$ cat src/rtl/frame_flush_sequencer.sv
// Copies the on-chip frame buffer to SDRAM over Avalon-MM, one word per pixel.
// Define FLUSH_PAD_EN to pad the rest of the SDRAM frame with black words.
module frame_flush_sequencer #(
  parameter logic [25:0] BASE_ADDR    = 26'd0,
  parameter int          IMG_PIXELS   = 102400,
  parameter int          FRAME_PIXELS = 307200
) (
  input  logic        clk,
  input  logic        reset,
  input  logic        frame_ready,
  output logic [16:0] buf_raddr,
  input  logic [23:0] buf_rdata,
  output logic        SD_write,
  output logic [25:0] SD_address,
  output logic [31:0] SD_wdata,
  input  logic        waitrequest,
  output logic        busy,
  output logic        finished
);

  typedef enum logic [2:0] {
    IDLE,
    FETCH,
    WRITE,
`ifdef FLUSH_PAD_EN
    PAD,
`endif
    DONE
  } state_t;

  localparam logic [18:0] IMG_END   = 19'(IMG_PIXELS);
  localparam logic [18:0] FRAME_END = 19'(FRAME_PIXELS);

  state_t      state, state_next;
  logic [18:0] wc, wc_next, wc_inc;
  logic        write_next;
  logic [25:0] addr_next;
  logic [31:0] wdata_next;
  logic        accept;

  function automatic logic [25:0] word_addr(input logic [18:0] n);
    return BASE_ADDR + {5'd0, n, 2'b00};
  endfunction

  assign accept   = SD_write && !waitrequest;
  assign wc_inc   = wc + 19'd1;
  assign busy     = (state != IDLE);
  assign finished = (state == DONE);

  always_ff @(posedge clk or negedge reset) begin
    if (!reset) begin
      state      <= IDLE;
      wc         <= '0;
      SD_write   <= 1'b0;
      SD_address <= BASE_ADDR;
      SD_wdata   <= '0;
    end else begin
      state      <= state_next;
      wc         <= wc_next;
      SD_write   <= write_next;
      SD_address <= addr_next;
      SD_wdata   <= wdata_next;
    end
  end

  // buf_raddr is presented combinationally so the RAM registers it on the edge
  // entering FETCH and its data is ready by the end of FETCH.
  always_comb begin
    state_next = state;
    wc_next    = wc;
    write_next = SD_write;
    addr_next  = SD_address;
    wdata_next = SD_wdata;
    buf_raddr  = wc[16:0];
    case (state)
      IDLE: begin
        buf_raddr = '0;
        if (frame_ready) begin
          wc_next    = '0;
          state_next = FETCH;
        end
      end
      FETCH: begin
        wdata_next = {8'h00, buf_rdata[7:0], buf_rdata[15:8], buf_rdata[23:16]};
        addr_next  = word_addr(wc);
        write_next = 1'b1;
        state_next = WRITE;
      end
      WRITE: begin
        if (accept) begin
          wc_next = wc_inc;
          if (wc_inc < IMG_END && wc_inc < FRAME_END) begin
            buf_raddr  = wc_inc[16:0];
            write_next = 1'b0;
            state_next = FETCH;
`ifdef FLUSH_PAD_EN
          end else if (wc_inc < FRAME_END) begin
            wdata_next = '0;
            addr_next  = word_addr(wc_inc);
            state_next = PAD;
`endif
          end else begin
            write_next = 1'b0;
            state_next = DONE;
          end
        end
      end
`ifdef FLUSH_PAD_EN
      // Padding keeps SD_write high and streams one black word per accept.
      PAD: begin
        if (accept) begin
          wc_next = wc_inc;
          if (wc_inc < FRAME_END) begin
            addr_next = word_addr(wc_inc);
          end else begin
            write_next = 1'b0;
            state_next = DONE;
          end
        end
      end
`endif
      DONE: begin
        state_next = IDLE;
      end
      default: begin
        state_next = IDLE;
      end
    endcase
  end

endmodule

$ cat config.mk
export PLATFORM = asap7
export DESIGN_NAME = frame_flush_sequencer
export DESIGN_NICKNAME = d
export VERILOG_FILES = /design/src/rtl/frame_flush_sequencer.sv
export SDC_FILE = /design/constraint.sdc
export NUM_CORES = 1
export LEC_CHECK = 0
export ABC_CLOCK_PERIOD_IN_PS = 510
export BUFFER_PORTS_ARGS = -buffer_cell BUFx4_ASAP7_75t_R
export CAP_MARGIN = 20
export CORE_MARGIN = 0.75
export CORE_UTILIZATION = 30
export CORNER = TC
export DETAILED_ROUTE_END_ITERATION = 6
export GPL_ROUTABILITY_DRIVEN = 0
export GPL_TIMING_DRIVEN = 0
export SYNTH_ARGS = -nofsm -noshare
export SYNTH_HDL_FRONTEND = slang
export SYNTH_SLANG_ARGS = --single-unit
$ cat constraint.sdc
# times in ps, capacitances in fF
create_clock -name clk -period 510 [get_ports clk]
set_input_delay 76.5 -clock clk [delete_from_list [all_inputs] [get_ports clk]]
set_output_delay 76.5 -clock clk [all_outputs]
set_load 2 [all_outputs]
==> results of run 1 <==
[sequential cells by signal, summed over array words and instances, names as in the netlist]
register    cells
SD_write        1
SD_address     19
wc             19
state           2
SD_wdata       24
[where the power goes]
| group | switching, mW | leakage [nW] | internal (mW) | total [mW] |
|---|---|---|---|---|
| sequential | 0.0201 | 10.6 | 0.216 | 0.236 |
| combinational | 0.245 | 49.3 | 0.226 | 0.471 |
| clock | 0.0570 | 2.28 | 0.0590 | 0.116 |
[placed cells by master (no fill, tap or decap), types with 6 or more instances in the layout]
cell	netlist	final
BUFx4	0	92
INVx1	67	67
DFFASRHQNx1	65	65
TIEHIx1	1	65
AO21x1	41	41
BUFx2	40	40
AND3x1	36	36
OR3x1	28	28
OA21x2	27	27
BUFx3	3	20
NOR2x1	21	20
TIELOx1	1	15
BUFx6f	3	8
XNOR2x2	8	8
AND2x2	7	7
OAI22x1	7	7
OR4x1	6	6
NAND2x1	6	6
OA211x2	6	6
[worst max-delay path, stage by stage (launching register included)]
cell and delay, ps:
DFFASRHQNx1 73, OR4x2 55, OR3x1 39, OR4x1 45, AO22x2 36, BUFx6f 22
OA211x2 31, AO221x2 38, BUFx6f 19
[kinds of logic (layout without fill, tap and decap cells)]
kind of cell,Yosys count,after routing,share of synthesized area
flip-flops,65,65,0.4383
AND/OR/NAND/NOR,121,121,0.1961
buffers and inverters,113,236,0.1164
other,2,80,0.001556
AO/OA/AOI/OAI,114,114,0.2248
XOR/XNOR,8,8,0.02282
[layer usage]
metal  vias up  global-route usage
M3         294              0.1468
M2        2596              0.1856
M1        1738                   -
M7           -                   0
M5           2             0.02329
M4          51             0.02633
M6           0                   0
[what timing repair did]
action,4_1_cts,5_1_grt
resized for setup,18,2
endpoints found under the setup margin,17,17
hold endpoints to repair,0,0
hold buffers,0,0
cloned,2,0
pin swaps,12,6
setup buffers,10,7
[area by class of cell]
| cell class | instances | area share |
|---|---|---|
| inverters | 67 | 0.03878 |
| clock buffers | 13 | 0.02084 |
| repair buffers | 109 | 0.1472 |
| flip-flops and latches | 65 | 0.3261 |
| plain buffers | 44 | 0.04573 |
| well taps | 100 | 0.03859 |
| multi-input cells | 243 | 0.3332 |
| clock inverters | 3 | 0.003280 |
| tie cells | 80 | 0.04631 |
[stage by stage]
stage / worst slack [ps] / setup TNS [ps] / hold WS (ps)
after floorplan: 89.64 / 0 / 55.34
after global placement: 38.04 / 0 / 58.05
after detailed placement: 36.09 / 0 / 59.40
after CTS: -7.509 / -59.02 / 40.44
after global routing: 0.06592 / 0 / 40.10
final: 9.370 / 0 / 41.23
[worst min-delay path by stage]
stage                                           from                    endpoint  slack [ps]  depth (start not counted)
final                                          reset    SD_wdata[12]$_DFFE_PN0P_          41                          1
after global routing                           reset    SD_wdata[12]$_DFFE_PN0P_          40                          1
after CTS                                      reset    SD_wdata[12]$_DFFE_PN0P_          40                          1
after detailed placement  SD_address[20]$_DFFE_PN0P_  SD_address[20]$_DFFE_PN0P_          59                          1
after global placement    SD_address[20]$_DFFE_PN0P_  SD_address[20]$_DFFE_PN0P_          58                          1
after floorplan                                reset  SD_address[10]$_DFFE_PN0P_          55                          0
==> results.sh, run 1 <==
export IMPL_critPathArrivalTime_ps=424
export IMPL_wl_m3_um=679
export IMPL_syn_area_um2=56.22
export IMPL_fin_skew_ps=4.291
export IMPL_htreeDepth=3
export IMPL_grt_setup_unrepaired="no"
export IMPL_core_um2=184.4
export IMPL_overflow=0
export IMPL_clkLatencyLatePin_ps=64
export IMPL_critical_path_class="reg -> out"
export IMPL_dp_cells=691
export IMPL_seqCellArea_um2=24.64
export IMPL_timing_slew_headroom=0.4928
export IMPL_clock_fmax_ghz=1.997
export IMPL_critPathLaunchType="flip-flop"
export IMPL_grt_max_degree=66
export IMPL_synth_top_area_frac=0.4383
export IMPL_crit_start="wc[9]$_DFFE_PN0P_"
export IMPL_placedInstanceArea_um2=71.73
export IMPL_dieArea_um2=230.7
export IMPL_ys_seq_area_frac=0.4383
export IMPL_hold_viol_final=0
export IMPL_diodes=0
export IMPL_timing_final_crit_period_ps=500.6
export IMPL_m2_length_um=587
export IMPL_post_route_util=0.4097
export IMPL_vias=4681
export IMPL_initial_core_util=0.3048
export IMPL_io_pins=106
export IMPL_total_power_mw=0.8228
export IMPL_nNetsFinal=647
export IMPL_cts_buffers=9
export IMPL_multi_input_area_um2=25.18
export IMPL_syn_avg_cell_area_um2=0.1329
export IMPL_wl_mm=1.462
export IMPL_timing_rr_start="state[1]$_DFFE_PN0P_"
export IMPL_yosysMostFrequentCell="INVx1"
export IMPL_synthCells=423
export IMPL_antenna_left=0
export IMPL_clk_pin_slew_ps=23
export IMPL_yosys_top_cells_area="DFFASRHQNx1 (44%), AO21x1 (6.4%), AND3x1 (5.6%)"
export IMPL_root_buffer="BUFx4"
export IMPL_wl_per_cell_um=2.019
export IMPL_n_fill_cell=977
export IMPL_fin_area_um2=75.57
export IMPL_power_leakage_nw=62.21
export IMPL_finalCritPeriodShare=0.9816
export IMPL_r2r_end="wc[1]$_DFFE_PN0P_"
export IMPL_clockBufferDepth=2
export IMPL_setup_viol=0
export IMPL_ys_ff_latch=65
export IMPL_worstMarginPinSlew_ps=162.3
export IMPL_endpoint_kind="output port"
export IMPL_fp_row_count=50
export IMPL_rrSetupSlack_ps=178
export IMPL_io_buffers=90
export IMPL_yosys_area_top_type="DFFASRHQNx1"
export IMPL_yosysWarnings=1
export IMPL_ys_flop_type="DFFASRHQNx1"
export IMPL_reg2regPathDepth=7
export IMPL_required_ps=434
export IMPL_synth_cell_type_count=38
export IMPL_drive_gt1_frac=0.3814
export IMPL_power_density_nw_per_um2=10890
export IMPL_cp_max_fo=5
export IMPL_cp_endpoint="buf_raddr[12]"
export IMPL_ir_worst_vdd_uv=2388
export IMPL_drv_slew=0
export IMPL_dr_wl_m4_um=154
export IMPL_grtUsageTotal=0.07792
export IMPL_stdcell_count=724
export IMPL_grt_first_pass_wirelength_mm=2.257
export IMPL_chipHeight_um=15.19
export IMPL_dr_pass1_iters=3
export IMPL_synth_commonest_cells="INVx1 (67), DFFASRHQNx1 (65), AO21x1 (41)"
export IMPL_cts_sinks=65
export IMPL_hold_class="in -> async"
export IMPL_area_growth_pct=34.41
export IMPL_status="finished clean"
export IMPL_synthArstFlopShare=1.000
export IMPL_die_w_um=15.19
export IMPL_drc=0
export IMPL_vias_per_cell=6.465
export IMPL_place_hpwl_mm=1.034
export IMPL_tritoncts="built"
export IMPL_drt_iter0_drc=79
export IMPL_maxCapViolCount=0
export IMPL_grt_pass1_vias=4249
No activity file was read; power rests on OpenSTA's default activity.
==> inputs of run 2 (changes only) <==
--- a/config.mk
+++ b/config.mk
@@ -14,6 +14,7 @@
 export DETAILED_ROUTE_END_ITERATION = 6
 export GPL_ROUTABILITY_DRIVEN = 0
 export GPL_TIMING_DRIVEN = 0
+export RECOVER_POWER = 50
 export SYNTH_ARGS = -nofsm -noshare
 export SYNTH_HDL_FRONTEND = slang
 export SYNTH_SLANG_ARGS = --single-unit
==> results.sh, run 2 (same netlist as run 1, synthesis figures left out) <==
export IMPL_io_pins=106
export IMPL_final_common_cell="BUFx4"
export IMPL_reg2regPathDepth=7
export IMPL_fin_skew_ps=4.291
export IMPL_timing_slew_headroom=0.07571
export IMPL_placedInstanceArea_um2=71.73
export IMPL_fin_setup_tns_ps=0
export IMPL_holdWs_ps=42.74
export IMPL_path_cells="OR4x2, OR3x1, OR4x1, AO22x2, BUFx6f, OA211x2, AO221x2, BUFx6f"
export IMPL_clock_fmax_ghz=1.997
export IMPL_critPathSlowestCell="DFFASRHQNx1"
export IMPL_timing_final_crit_period_ps=500.6
export IMPL_setup_viol=0
export IMPL_endpoint_kind="output port"
export IMPL_slowest_delay_ps=73
export IMPL_crit_start="wc[9]$_DFFE_PN0P_"
export IMPL_wl_m3_um=679
export IMPL_place_hpwl_mm=1.034
export IMPL_layout_setup_ws_ps=9.370
export IMPL_postCtsHoldBufs=0
export IMPL_grt_pass1_vias=4249
export IMPL_grt_max_degree=66
export IMPL_required_ps=434
export IMPL_vias_per_cell=6.465
export IMPL_status="finished clean"
export IMPL_m2_length_um=587
export IMPL_timing_rr_start="state[1]$_DFFE_PN0P_"
export IMPL_vias=4681
export IMPL_cp_endpoint="buf_raddr[12]"
export IMPL_drc=0
export IMPL_reg_top3="SD_wdata x24, SD_address x19, wc x19"
export IMPL_total_power_mw=0.8228
export IMPL_cp_max_fo=5
export IMPL_clk_pin_slew_ps=23
export IMPL_ir_worst_vdd_uv=2388
export IMPL_regMostFlops="SD_wdata"
export IMPL_pre_cts_ws_ps=36.09
export IMPL_cts_buffers=9
export IMPL_stdcell_count=724
export IMPL_holdPathStages=2
export IMPL_chipHeight_um=15.19
export IMPL_grtUsageTotal=0.07792
export IMPL_grt_setup_unrepaired="no"
export IMPL_nNetsFinal=647
export IMPL_antenna_left=0
export IMPL_root_buffer="BUFx4"
export IMPL_power_density_nw_per_um2=10890
export IMPL_fp_row_count=50
export IMPL_die_w_um=15.19
export IMPL_dr_wl_m4_um=154
export IMPL_tritoncts="built"
export IMPL_critPathLaunchType="flip-flop"
export IMPL_overflow=0
export IMPL_clkLatencyLatePin_ps=64
export IMPL_wl_per_cell_um=2.019
export IMPL_io_buffers=90
export IMPL_cts_sinks=65
export IMPL_dp_cells=691
export IMPL_diodes=0
export IMPL_rrSetupSlack_ps=178
export IMPL_largest_register_ffs=24
export IMPL_hold_viol_final=0
export IMPL_clockBufferDepth=2
export IMPL_dieArea_um2=230.7
export IMPL_drive_gt1_frac=0.3814
export IMPL_power_leakage_nw=62.16
export IMPL_dr_pass1_iters=3
export IMPL_area_growth_pct=34.36
export IMPL_htreeDepth=3
export IMPL_grt_first_pass_wirelength_mm=2.257
export IMPL_core_um2=184.4
export IMPL_worstMarginPinSlew_ps=295.8
export IMPL_drt_iter0_drc=79
export IMPL_fin_area_um2=75.54
export IMPL_maxCapViolCount=0
export IMPL_n_fill_cell=978
export IMPL_finalCritPeriodShare=0.9816
export IMPL_drv_slew=0
export IMPL_layout_common_cells="BUFx4 (91), INVx1 (67), DFFASRHQNx1 (65), TIEHIx1 (65)"
export IMPL_hold_class="in -> reg"
export IMPL_critPathArrivalTime_ps=424
export IMPL_critical_path_class="reg -> out"
export IMPL_initial_core_util=0.3048
export IMPL_post_route_util=0.4096
export IMPL_worst_path_most_repeated_cell="BUFx6f"
export IMPL_wl_mm=1.462
export IMPL_r2r_end="wc[1]$_DFFE_PN0P_"
## run 2: cell count changes in the layout (fill, tap and decap cells not counted)
cell and change:
BUFx2 +1, BUFx4 -1
## run 2: repair_timing
action,CTS,global route
gates cloned,2,0
endpoints found under the setup margin,17,17
resized for setup,18,2
pin swaps,12,6
setup buffers,10,7
## run 2: report_power, final
part	internal (mW)	switching, mW
clock	0.0590	0.0570
sequential	0.216	0.0201
combinational	0.226	0.245
total	0.501	0.322
## run 2: area by class of cell
class / instances / area, um2 / share of cell area
clock inverter: 3 / 0.2479 / 0.003281
buffer: 44 / 3.455 / 0.04574
clock buffer: 13 / 1.575 / 0.02085
tap: 100 / 2.916 / 0.03860
inverter: 67 / 2.931 / 0.03880
multi-input combinational: 243 / 25.18 / 0.3333
tie: 80 / 3.499 / 0.04632
sequential: 65 / 24.64 / 0.3262
timing repair buffer: 109 / 11.10 / 0.1469
## run 2: how the worst min path moves through the flow
stage	from	end	slack (ps)
after detailed placement	SD_address[20]$_DFFE_PN0P_	SD_address[20]$_DFFE_PN0P_	59
after global routing	waitrequest	SD_write$_DFFE_PN0P_	40
after floorplan	reset	SD_address[10]$_DFFE_PN0P_	55
after CTS	reset	SD_wdata[12]$_DFFE_PN0P_	40
after global placement	SD_address[20]$_DFFE_PN0P_	SD_address[20]$_DFFE_PN0P_	58
final	waitrequest	SD_write$_DFFE_PN0P_	43
## run 2: per-layer routing
metal | GRT usage | share of wire | vias to the layer above
M1 | - | - | 1738
M2 | 0.1856 | 0.40 | 2596
M3 | 0.1468 | 0.46 | 294
M4 | 0.02633 | 0.11 | 51
M5 | 0.02329 | 0.027 | 2
M6 | 0 | 0 | 0
M7 | 0 | 0 | -
## run 2: worst max-delay path: cells and delay by family, from the launching register on
kind,cells,cell delay [ps]
AO/OA/AOI/OAI,3,105
flip-flops,1,73
buffers and inverters,2,41
AND/OR/NAND/NOR,3,139
==> inputs of run 3 (changes only) <==
--- a/config.mk
+++ b/config.mk
@@ -14,6 +14,7 @@
 export DETAILED_ROUTE_END_ITERATION = 6
 export GPL_ROUTABILITY_DRIVEN = 0
 export GPL_TIMING_DRIVEN = 0
+export PLACE_DENSITY_LB_ADDON = 0.15
 export RECOVER_POWER = 50
 export SYNTH_ARGS = -nofsm -noshare
 export SYNTH_HDL_FRONTEND = slang
==> results.sh, run 3 (same netlist as run 1, synthesis figures left out) <==
export IMPL_status="finished clean"
export IMPL_hold_viol_final=0
export IMPL_dr_pass1_iters=3
export IMPL_critPathSlowestCell="DFFASRHQNx1"
export IMPL_fin_setup_tns_ps=0
export IMPL_antenna_left=0
export IMPL_clk_pin_slew_ps=21
export IMPL_grtUsageTotal=0.07854
export IMPL_path_cells="OR4x2, OR3x1, OR4x1, AO22x2, BUFx6f, OA211x2, AO221x2, BUFx6f"
export IMPL_critical_path_class="reg -> out"
export IMPL_cts_sinks=65
export IMPL_reg2regPathDepth=9
export IMPL_htreeDepth=3
export IMPL_wl_per_cell_um=2.038
export IMPL_slowest_delay_ps=75
export IMPL_fp_row_count=50
export IMPL_dr_wl_m4_um=132
export IMPL_total_power_mw=0.8147
export IMPL_timing_rr_start="wc[1]$_DFFE_PN0P_"
export IMPL_hold_class="in -> reg"
export IMPL_drv_slew=0
export IMPL_root_buffer="BUFx4"
export IMPL_cts_buffers=9
export IMPL_endpoint_kind="output port"
export IMPL_grt_pass1_vias=4101
export IMPL_critPathArrivalTime_ps=424
export IMPL_reg_top3="SD_wdata x24, SD_address x19, wc x19"
export IMPL_regMostFlops="SD_wdata"
export IMPL_grt_first_pass_wirelength_mm=2.241
export IMPL_io_buffers=90
export IMPL_ir_worst_vdd_uv=2247
export IMPL_pre_cts_ws_ps=35.75
export IMPL_drc=0
export IMPL_worst_path_most_repeated_cell="BUFx6f"
export IMPL_vias=4789
export IMPL_final_common_cell="BUFx4"
export IMPL_grt_use_m2=0.1933
export IMPL_crit_start="wc[9]$_DFFE_PN0P_"
export IMPL_nNetsFinal=652
export IMPL_clockBufferDepth=2
export IMPL_io_pins=106
export IMPL_grt_busiest_layer="M2"
export IMPL_m2_length_um=635
export IMPL_chipHeight_um=15.19
export IMPL_finalCritPeriodShare=0.9811
export IMPL_place_hpwl_mm=1.043
export IMPL_layout_common_cells="BUFx4 (91), INVx1 (67), DFFASRHQNx1 (65), TIEHIx1 (65), BUFx2 (43)"
export IMPL_required_ps=434
export IMPL_cp_endpoint="buf_raddr[13]"
export IMPL_wl_m3_um=668
export IMPL_drive_gt1_frac=0.3863
export IMPL_diodes=0
export IMPL_power_leakage_nw=63.03
export IMPL_grt_max_degree=66
export IMPL_core_um2=184.4
export IMPL_dieArea_um2=230.7
export IMPL_initial_core_util=0.3048
export IMPL_timing_slew_headroom=0.05756
export IMPL_worstMarginPinSlew_ps=301.6
export IMPL_power_density_nw_per_um2=10750
export IMPL_postCtsHoldBufs=0
export IMPL_clock_fmax_ghz=1.999
export IMPL_maxCapViolCount=0
export IMPL_rrSetupSlack_ps=175
export IMPL_cp_max_fo=5
export IMPL_setup_viol=0
export IMPL_layout_setup_ws_ps=9.661
export IMPL_fin_skew_ps=3.679
export IMPL_drt_iter0_drc=79
export IMPL_vias_per_cell=6.569
export IMPL_timing_final_crit_period_ps=500.3
export IMPL_wl_mm=1.486
export IMPL_gr_usage_m3=0.1447
export IMPL_area_growth_pct=34.86
export IMPL_grt_use_m4=0.02165
export IMPL_clkLatencyLatePin_ps=63
export IMPL_grt_setup_unrepaired="yes"
export IMPL_r2r_end="state[1]$_DFFE_PN0P_"
export IMPL_tritoncts="built"
export IMPL_critPathLaunchType="flip-flop"
export IMPL_die_w_um=15.19
export IMPL_overflow=0
export IMPL_largest_register_ffs=24
[run 3: what timing repair did]
action / in CTS / in global routing
gates resized for setup: 18 / 1
gates cloned: 2 / 0
hold endpoints to repair: 0 / 0
pin swaps: 12 / 6
setup endpoints to repair: 17 / 17
setup buffers: 11 / 10
[run 3: layer usage]
metal,part of all wire,up-vias
M1,-,1748
M2,0.43,2668
M3,0.45,314
M4,0.089,57
M5,0.033,2
M6,0,0
M7,0,-
[run 3: per-stage QoR]
stage	util	cell area (um2)	instances	hold WS [ps]
6_report	0.4111	75.82	729	44.95
5_1_grt	0.4111	75.82	729	40.30
4_1_cts	0.4070	75.06	720	41.08
3_5_place_dp	0.3889	71.73	691	58.84
3_3_place_gp	0.3889	71.73	691	57.97
2_1_floorplan	-	59.63	501	55.34
[run 3: cell type report]
class / count / area (um2)
Multi-Input combinational cell: 243 / 25.18
Clock inverter: 2 / 0.1458
Tie cell: 80 / 3.499
Buffer: 45 / 3.601
Tap cell: 100 / 2.916
Clock buffer: 14 / 1.487
Inverter: 67 / 2.931
Sequential cell: 65 / 24.64
Timing Repair Buffer: 113 / 11.42
Fill cell: 970 / 108.6
[run 3: worst min-delay path by stage]
stage                               startpoint                         end  slack, ps  cells past startpoint
floorplan                                reset  SD_address[10]$_DFFE_PN0P_         55                      0
global placement    SD_address[20]$_DFFE_PN0P_  SD_address[20]$_DFFE_PN0P_         58                      1
detailed placement  SD_address[20]$_DFFE_PN0P_  SD_address[20]$_DFFE_PN0P_         59                      1
CTS                                      reset    SD_wdata[10]$_DFFE_PN0P_         41                      1
global route                       waitrequest        SD_write$_DFFE_PN0P_         40                      2
finish                             waitrequest        SD_write$_DFFE_PN0P_         45                      2
[run 3: power breakdown]
part,switching [mW],internal (mW)
Clock,0.0548,0.0519
Combinational,0.246,0.226
Sequential,0.0200,0.216
[run 3: worst max-delay path, delay by kind of cell, from the launching register on]
| family | cells | cell delay [ps] |
|---|---|---|
| compound gates | 3 | 104 |
| flops | 1 | 75 |
| buf+inv | 2 | 41 |
| simple gates | 3 | 138 |
